File: src/rtl/sigmoid_pkg.sv
`timescale 1ns/1ps
// Shared fixed-point constants and types for the sigmoid arbiter slice.
package sigmoid_pkg;

    localparam int          FRAC_BITS = 10;
    localparam logic [15:0] ONE_Q     = 16'd1024;

    // 16-bit fixed-point word, Q6.10 unsigned or Q5.10 signed by context
    typedef logic [15:0] fx_t;

    // Requester index (two requesters)
    typedef logic req_id_t;

    // One buffered result: owning requester plus corrected sigmoid value
    typedef struct packed {
        req_id_t id;
        fx_t     y;
    } result_t;

endpackage

File: src/rtl/sigmoid_arbiter_if.sv
`timescale 1ns/1ps
// Request/response bundle between two requesters, one consumer and the arbiter.
interface sigmoid_arbiter_if
    import sigmoid_pkg::*;
#(
    parameter int FIFO_DEPTH = 4
) ();

    localparam int CNT_W = $clog2(FIFO_DEPTH + 1);

    logic [1:0]       req_valid;
    fx_t  [1:0]       req_x;
    logic [1:0]       req_ready;
    logic             resp_valid;
    logic             resp_ready;
    req_id_t          resp_id;
    fx_t              resp_y;
    logic [CNT_W-1:0] outstanding;

    // Requesters and consumer side
    modport master (
        output req_valid, req_x, resp_ready,
        input  req_ready, resp_valid, resp_id, resp_y, outstanding
    );

    // Arbiter side
    modport slave (
        input  req_valid, req_x, resp_ready,
        output req_ready, resp_valid, resp_id, resp_y, outstanding
    );

endinterface

File: src/rtl/plan_sigmoid.sv
`timescale 1ns/1ps
// PLAN piecewise-linear sigmoid of a non-negative Q6.10 operand, LAT-cycle pipeline.
module plan_sigmoid
    import sigmoid_pkg::*;
#(
    parameter int LAT = 1
) (
    input  logic clk,
    input  fx_t  x,
    output fx_t  f_x
);

    localparam fx_t BRK_SAT = fx_t'(5 << FRAC_BITS);            // 5.0
    localparam fx_t BRK_MID = fx_t'(19 << (FRAC_BITS - 3));     // 2.375
    localparam fx_t BRK_LOW = fx_t'(1 << FRAC_BITS);            // 1.0
    localparam fx_t OFS_HI  = fx_t'(27 << (FRAC_BITS - 5));     // 0.84375
    localparam fx_t OFS_MID = fx_t'(5 << (FRAC_BITS - 3));      // 0.625
    localparam fx_t OFS_LOW = fx_t'(1 << (FRAC_BITS - 1));      // 0.5

    fx_t seg_y;
    fx_t pipe_d [LAT];
    fx_t pipe_q [LAT];

    // Segment selection: slopes 1/32, 1/8, 1/4 as shifts
    always_comb begin
        seg_y = ONE_Q;
        if (x >= BRK_SAT) begin
            seg_y = ONE_Q;
        end else if (x >= BRK_MID) begin
            seg_y = (x >> 5) + OFS_HI;
        end else if (x >= BRK_LOW) begin
            seg_y = (x >> 3) + OFS_MID;
        end else begin
            seg_y = (x >> 2) + OFS_LOW;
        end
    end

    // Delay line feeding the next stage
    always_comb begin
        pipe_d[0] = seg_y;
        for (int i = 1; i < LAT; i++) begin
            pipe_d[i] = pipe_q[i-1];
        end
    end

    // Datapath pipeline registers
    always_ff @(posedge clk) begin
        pipe_q <= pipe_d;
    end

    assign f_x = pipe_q[LAT-1];

endmodule

File: src/rtl/sigmoid_result_fifo.sv
`timescale 1ns/1ps
// Show-ahead result FIFO; pointers wrap naturally because DEPTH is a power of two.
module sigmoid_result_fifo #(
    parameter int DEPTH = 4,
    parameter int WIDTH = 17
) (
    input  logic             clk,
    input  logic             reset_n,
    input  logic             push,
    input  logic [WIDTH-1:0] wr_data,
    input  logic             pop,
    output logic             empty,
    output logic [WIDTH-1:0] rd_data
);

    localparam int PTR_W = $clog2(DEPTH);
    localparam int CNT_W = PTR_W + 1;

    logic [PTR_W-1:0] wr_ptr_d, wr_ptr_q;
    logic [PTR_W-1:0] rd_ptr_d, rd_ptr_q;
    logic [CNT_W-1:0] count_d, count_q;
    logic [WIDTH-1:0] mem_d [DEPTH];
    logic [WIDTH-1:0] mem_q [DEPTH];
    logic             full;
    logic             do_push;
    logic             do_pop;

    assign empty   = (count_q == '0);
    assign full    = (count_q == CNT_W'(DEPTH));
    assign do_pop  = pop && !empty;
    assign do_push = push && (!full || do_pop);

    // Empty FIFO presents zeros so the outputs are quiet during and after reset
    assign rd_data = empty ? '0 : mem_q[rd_ptr_q];

    // Next-state for pointers, occupancy and storage
    always_comb begin
        wr_ptr_d = wr_ptr_q;
        rd_ptr_d = rd_ptr_q;
        count_d  = count_q;
        mem_d    = mem_q;
        if (do_push) begin
            mem_d[wr_ptr_q] = wr_data;
            wr_ptr_d        = wr_ptr_q + PTR_W'(1);
        end
        if (do_pop) begin
            rd_ptr_d = rd_ptr_q + PTR_W'(1);
        end
        if (do_push && !do_pop) begin
            count_d = count_q + CNT_W'(1);
        end else if (!do_push && do_pop) begin
            count_d = count_q - CNT_W'(1);
        end
    end

    // Control registers with asynchronous reset
    always_ff @(posedge clk or negedge reset_n) begin
        if (!reset_n) begin
            wr_ptr_q <= '0;
            rd_ptr_q <= '0;
            count_q  <= '0;
        end else begin
            wr_ptr_q <= wr_ptr_d;
            rd_ptr_q <= rd_ptr_d;
            count_q  <= count_d;
        end
    end

    // Storage array, no reset needed: reads are masked while empty
    always_ff @(posedge clk) begin
        mem_q <= mem_d;
    end

endmodule

File: src/rtl/sigmoid_arbiter.sv
`timescale 1ns/1ps
// Two-requester round-robin front end for plan_sigmoid with credit-checked result FIFO.
module sigmoid_arbiter
    import sigmoid_pkg::*;
#(
    parameter int SIG_LAT    = 1,
    parameter int FIFO_DEPTH = 4
) (
    input  logic              clk,
    input  logic              reset_n,
    sigmoid_arbiter_if.slave  bus
);

    localparam int CNT_W = $clog2(FIFO_DEPTH + 1);
    localparam int RES_W = $bits(result_t);

    // Magnitude of a Q5.10 operand; -32768 wraps to 16'h8000, i.e. 32.0 unsigned
    function automatic fx_t abs_q(input logic signed [15:0] x);
        return x[15] ? fx_t'(-x) : fx_t'(x);
    endfunction

    // Clamp to 1.0 and mirror for negative operands: sigmoid(-x) = 1 - sigmoid(x)
    function automatic fx_t correct_y(input fx_t f, input logic neg);
        fx_t fc;
        fc = (f > ONE_Q) ? ONE_Q : f;
        return neg ? (ONE_Q - fc) : fc;
    endfunction

    logic [1:0]         grant;
    req_id_t            grant_id;
    logic               xfer;
    logic               pop;
    logic               fifo_empty;
    logic signed [15:0] x_sel_s;

    req_id_t            rr_last_d, rr_last_q;
    logic [CNT_W-1:0]   outstanding_d, outstanding_q;

    logic               issue_vld_p0_d, issue_vld_p0_q;
    fx_t                issue_x_p0_d, issue_x_p0_q;
    logic               issue_neg_p0_d, issue_neg_p0_q;
    req_id_t            issue_id_p0_d, issue_id_p0_q;

    logic               sb_vld_d [SIG_LAT];
    logic               sb_vld_q [SIG_LAT];
    logic               sb_neg_d [SIG_LAT];
    logic               sb_neg_q [SIG_LAT];
    req_id_t            sb_id_d  [SIG_LAT];
    req_id_t            sb_id_q  [SIG_LAT];

    fx_t                f_x;
    logic               exit_vld;
    result_t            exit_res;
    result_t            head;

    // Grant from request strobes and registered credit/pointer only; never from resp_ready
    always_comb begin
        grant = 2'b00;
        if (reset_n && (outstanding_q < CNT_W'(FIFO_DEPTH))) begin
            case (bus.req_valid)
                2'b01:   grant = 2'b01;
                2'b10:   grant = 2'b10;
                2'b11:   grant = rr_last_q ? 2'b01 : 2'b10;
                default: grant = 2'b00;
            endcase
        end
    end

    assign bus.req_ready = grant;
    assign grant_id      = grant[1];
    assign xfer          = |(bus.req_valid & grant);
    assign x_sel_s       = $signed(bus.req_x[grant_id]);
    assign pop           = !fifo_empty && bus.resp_ready;

    // Next-state for arbitration pointer, credit counter and issue register
    always_comb begin
        rr_last_d      = rr_last_q;
        outstanding_d  = outstanding_q;
        issue_vld_p0_d = xfer;
        issue_x_p0_d   = issue_x_p0_q;
        issue_neg_p0_d = issue_neg_p0_q;
        issue_id_p0_d  = issue_id_p0_q;
        if (xfer) begin
            rr_last_d      = grant_id;
            issue_x_p0_d   = abs_q(x_sel_s);
            issue_neg_p0_d = x_sel_s[15];
            issue_id_p0_d  = grant_id;
        end
        if (xfer && !pop) begin
            outstanding_d = outstanding_q + CNT_W'(1);
        end else if (!xfer && pop) begin
            outstanding_d = outstanding_q - CNT_W'(1);
        end
    end

    // ---- stage p0 -> p1..pSIG_LAT: sideband follows the operand through plan_sigmoid
    always_comb begin
        sb_vld_d[0] = issue_vld_p0_q;
        sb_neg_d[0] = issue_neg_p0_q;
        sb_id_d[0]  = issue_id_p0_q;
        for (int i = 1; i < SIG_LAT; i++) begin
            sb_vld_d[i] = sb_vld_q[i-1];
            sb_neg_d[i] = sb_neg_q[i-1];
            sb_id_d[i]  = sb_id_q[i-1];
        end
    end

    // Control and issue state with asynchronous reset
    always_ff @(posedge clk or negedge reset_n) begin
        if (!reset_n) begin
            rr_last_q      <= 1'b1;
            outstanding_q  <= '0;
            issue_vld_p0_q <= 1'b0;
            issue_x_p0_q   <= '0;
            issue_neg_p0_q <= 1'b0;
            issue_id_p0_q  <= '0;
            sb_vld_q       <= '{default: 1'b0};
            sb_neg_q       <= '{default: 1'b0};
            sb_id_q        <= '{default: '0};
        end else begin
            rr_last_q      <= rr_last_d;
            outstanding_q  <= outstanding_d;
            issue_vld_p0_q <= issue_vld_p0_d;
            issue_x_p0_q   <= issue_x_p0_d;
            issue_neg_p0_q <= issue_neg_p0_d;
            issue_id_p0_q  <= issue_id_p0_d;
            sb_vld_q       <= sb_vld_d;
            sb_neg_q       <= sb_neg_d;
            sb_id_q        <= sb_id_d;
        end
    end

    plan_sigmoid #(
        .LAT (SIG_LAT)
    ) u_plan (
        .x   (issue_x_p0_q),
        .clk (clk),
        .f_x (f_x)
    );

    // ---- pipeline exit: correct and push into the result FIFO
    assign exit_vld    = sb_vld_q[SIG_LAT-1];
    assign exit_res.id = sb_id_q[SIG_LAT-1];
    assign exit_res.y  = correct_y(f_x, sb_neg_q[SIG_LAT-1]);

    sigmoid_result_fifo #(
        .DEPTH (FIFO_DEPTH),
        .WIDTH (RES_W)
    ) u_fifo (
        .clk     (clk),
        .reset_n (reset_n),
        .push    (exit_vld),
        .wr_data (exit_res),
        .pop     (pop),
        .empty   (fifo_empty),
        .rd_data (head)
    );

    assign bus.resp_valid  = !fifo_empty;
    assign bus.resp_id     = head.id;
    assign bus.resp_y      = head.y;
    assign bus.outstanding = outstanding_q;

endmodule
File: src/flat_wrapper.sv
// flat-port wrapper written by rule: the top's interface ports become plain ports
module sigmoid_arbiter_flat import sigmoid_pkg::*;
#(
    parameter int SIG_LAT    = 1,
    parameter int FIFO_DEPTH = 4
)
  (clk, reset_n, bus_req_valid, bus_req_x, bus_resp_ready, bus_req_ready, bus_resp_valid, bus_resp_id, bus_resp_y, bus_outstanding);
  sigmoid_arbiter_if #(.FIFO_DEPTH(FIFO_DEPTH)) bus_i ();
  input  logic clk;
  input  logic reset_n;
  input wire logic [$bits(bus_i.req_valid)-1:0] bus_req_valid;
  input wire logic [$bits(bus_i.req_x)-1:0] bus_req_x;
  input wire logic [$bits(bus_i.resp_ready)-1:0] bus_resp_ready;
  output wire logic [$bits(bus_i.req_ready)-1:0] bus_req_ready;
  output wire logic [$bits(bus_i.resp_valid)-1:0] bus_resp_valid;
  output wire logic [$bits(bus_i.resp_id)-1:0] bus_resp_id;
  output wire logic [$bits(bus_i.resp_y)-1:0] bus_resp_y;
  output wire logic [$bits(bus_i.outstanding)-1:0] bus_outstanding;
  assign bus_i.req_valid = bus_req_valid;
  assign bus_i.req_x = bus_req_x;
  assign bus_i.resp_ready = bus_resp_ready;
  assign bus_req_ready = bus_i.req_ready;
  assign bus_resp_valid = bus_i.resp_valid;
  assign bus_resp_id = bus_i.resp_id;
  assign bus_resp_y = bus_i.resp_y;
  assign bus_outstanding = bus_i.outstanding;
  sigmoid_arbiter #(.SIG_LAT(SIG_LAT), .FIFO_DEPTH(FIFO_DEPTH)) u_core (.clk(clk), .reset_n(reset_n), .bus(bus_i));
endmodule
File: config.mk
export PLATFORM = ihp-sg13g2
export DESIGN_NAME = sigmoid_arbiter_flat
export DESIGN_NICKNAME = d
export VERILOG_FILES = /design/src/rtl/sigmoid_pkg.sv /design/src/rtl/sigmoid_arbiter_if.sv /design/src/rtl/plan_sigmoid.sv /design/src/rtl/sigmoid_result_fifo.sv /design/src/rtl/sigmoid_arbiter.sv /design/src/flat_wrapper.sv
export SDC_FILE = /design/constraint.sdc
export NUM_CORES = 1
export LEC_CHECK = 0
export ABC_AREA = 1
export BUFFER_PORTS_ARGS = -buffer_cell sg13g2_buf_2
export CAP_MARGIN = 20
export CORE_AREA = 20 20 179 182
export DETAILED_ROUTE_END_ITERATION = 16
export DIE_AREA = 0 0 199 202
export PLACE_DENSITY = 0.63
export SYNTH_ARGS = -nofsm -noshare
export SYNTH_HDL_FRONTEND = slang
export SYNTH_HIERARCHICAL = 1
export SYNTH_SLANG_ARGS = --single-unit
File: constraint.sdc
create_clock -name clk -period 2.9 [get_ports clk]
set_clock_uncertainty 0.05 [all_clocks]
set_input_delay 0.58 -clock clk [delete_from_list [all_inputs] [get_ports clk]]
set_output_delay 0.58 -clock clk [all_outputs]
set_load 0.02 [all_outputs]
==> run metrics <==
Comb power frac=23.7%; Total GRT Usage=6.20%; Placement Setup Slack=0.314 ns; Switch Pwr=1.81 mW; initial antenna violation count=0; sw frac=26.4%; Slew HR=86.2%; Crit Path Class=in -> reg; max-slew violation count=0; PwrDens=498 nW/um2; failing checks=max-fanout violations; die height=202 um; Final Critical Period=2.21 ns; status=finished, violations left; Mapped Area=11000 um2; Final nets=988; largest net degree at the start of global routing=17; setup slack after layout=0.690 ns; worst vdd ir=6.95 mV; row count=42; # diodes=0; hold_buf cts=0; Ys Warns=6; max-fanout violation count=1; cell internal pwr=5.04 mW; Synth-to-Final Area Change=25.2%; first drt pass iteration count=4; Clock Latency Late Sink=0.36 ns; vias in the first global route=5039; first-pass GRT wire length=29.5 mm; CTS tree=done; final hold vios=0; share of cells above drive strength 1=14.6%; clock-pin slew on the worst setup and hold paths=0.02 ns; wire per inst=18.7 um; Fin Hold WS=0.144 ns; post-synthesis cell count=736; Max Root-Sink Buffers=3; grt ovf=0; CP required=3.10 ns; Max H-tree Level=5; core area=25100 um2; Hold Crit Class=reg -> reg; initial core utilization=43.7%; syn_area_per_cell=14.9 um2; Num CTS Buffers=49; Finished Layout Cells=963; Sequential Power Share=43.1%; CTS-repair resized insts=0; DRT iter0 DRCs=195; IO Pins=60; Final Setup Violations=0; CP endpoint kind=register; RSZ-0062 raised after global routing=no; Die Span X=199 um; Routed WL=18.0 mm; vias=4974; TAP cells=0; Worst EP arrival=2.41 ns; Startpoint Class=input port; Leakage=796 nW; clock power share=33.2%; CTS sink count=114; Tcrit/Tclk final=76.2%; Peak Freq=453 MHz; Port Buffers=59; die area=40200 um2; CTS Root Cell=buf_8; placed cell count=900; max-cap violations=0; vias per cell=5.17; Util after Layout=54.7%; Routed Antenna Nets=0; worst-path fanout max=8; Worst-Margin Slew=0.347 ns; RePlAce Congestion=0.548; # DRC=0; # Post-CTS Setup Buffers=0; setup_tns=0 ns; HPWL after DPL=13.2 mm
## metrics by stage
stage / power [mW] / cell area (um2)
2_1_floorplan: 4.13 / 11600
3_5_place_dp: 4.61 / 12200
6_report: 6.86 / 13800
3_3_place_gp: 4.59 / 12200
4_1_cts: 6.91 / 13800
5_1_grt: 7.23 / 13800
## power groups by stage
stage / logic (mW) / registers (mW) / clock network (mW)
2_1_floorplan: 1.21 / 2.92 / 0
4_1_cts: 1.65 / 2.96 / 2.30
3_3_place_gp: 1.62 / 2.97 / 0
3_5_place_dp: 1.64 / 2.97 / 0
5_1_grt: 1.84 / 3.00 / 2.39
6_report: 1.62 / 2.95 / 2.28
## final timing paths
path / start / to / cells past startpoint / slack [ns]
worst max-delay path: reset_n / u_core/issue_x_p0_q[15] / 12 / 0.69
worst min-delay path: u_core/issue_vld_p0_q / u_core/exit_vld / 0 / 0.14
worst max register to register: u_core/rr_last_q / u_core/issue_x_p0_q[15] / 12 / 0.84
worst min register to register: u_core/issue_vld_p0_q / u_core/exit_vld / 0 / 0.14
max in group asynchronous: reset_n / u_core/issue_x_p0_q[7] / 3 / 1.90
min in group asynchronous: reset_n / u_core/bus.outstanding[1] / 1 / 0.37
## cell type report
cell class | count | area, um2
Inverter | 79 | 443
Multi-Input combinational cell | 502 | 4550
Timing Repair Buffer | 112 | 925
Fill cell | 1402 | 11400
Clock buffer | 49 | 1500
Clock inverter | 14 | 76.2
Sequential cell | 114 | 5580
Tie cell | 93 | 675
## worst max-delay path, cell delays in order
cell     delay, ns
buf_2         0.08
nor2b_2       0.15
nand2_2       0.08
buf_1         0.13
o21ai_1       0.20
nand4_1       0.27
nor3_2        0.15
nand4_1       0.26
nor3_2        0.15
nand3_1       0.15
nor3_1        0.12
a21o_1        0.09
## registers in the layout (all words and copies together) (netlist names), 2 cells and up
name / cells
u_core/issue_x_p0_q: 14
u_core/u_plan/f_x: 15
u_core/u_fifo/wr_ptr_q: 2
u_core/u_fifo/mem_q: 68
u_core/bus.outstanding: 3
u_core/u_fifo/rd_ptr_q: 2
u_core/u_fifo/count_q: 3
## placed cells by master (no fill, tap or decap), types with 9 or more instances in the layout
| cell type | count |
|---|---|
| nor3_2 | 9 |
| nor2_1 | 30 |
| dfrbpq_1 | 114 |
| nor2_2 | 9 |
| tielo | 10 |
| nand3_1 | 40 |
| buf_16 | 16 |
| buf_2 | 62 |
| nor2b_1 | 10 |
| tiehi | 83 |
| xnor2_1 | 17 |
| a21oi_1 | 48 |
| inv_1 | 88 |
| buf_1 | 50 |
| nand2b_1 | 54 |
| buf_8 | 33 |
| o21ai_1 | 127 |
| nand2_1 | 124 |
## per-layer routing
layer / vias up / GRT usage (%) / routed length [um]
Metal4: 0 / 0 / 244
Metal5: - / 0 / 0
Metal1: 2827 / - / -
Metal3: 37 / 10.1 / 7910
Metal2: 2110 / 15.2 / 9860
Power figures use the tool's default switching activity.
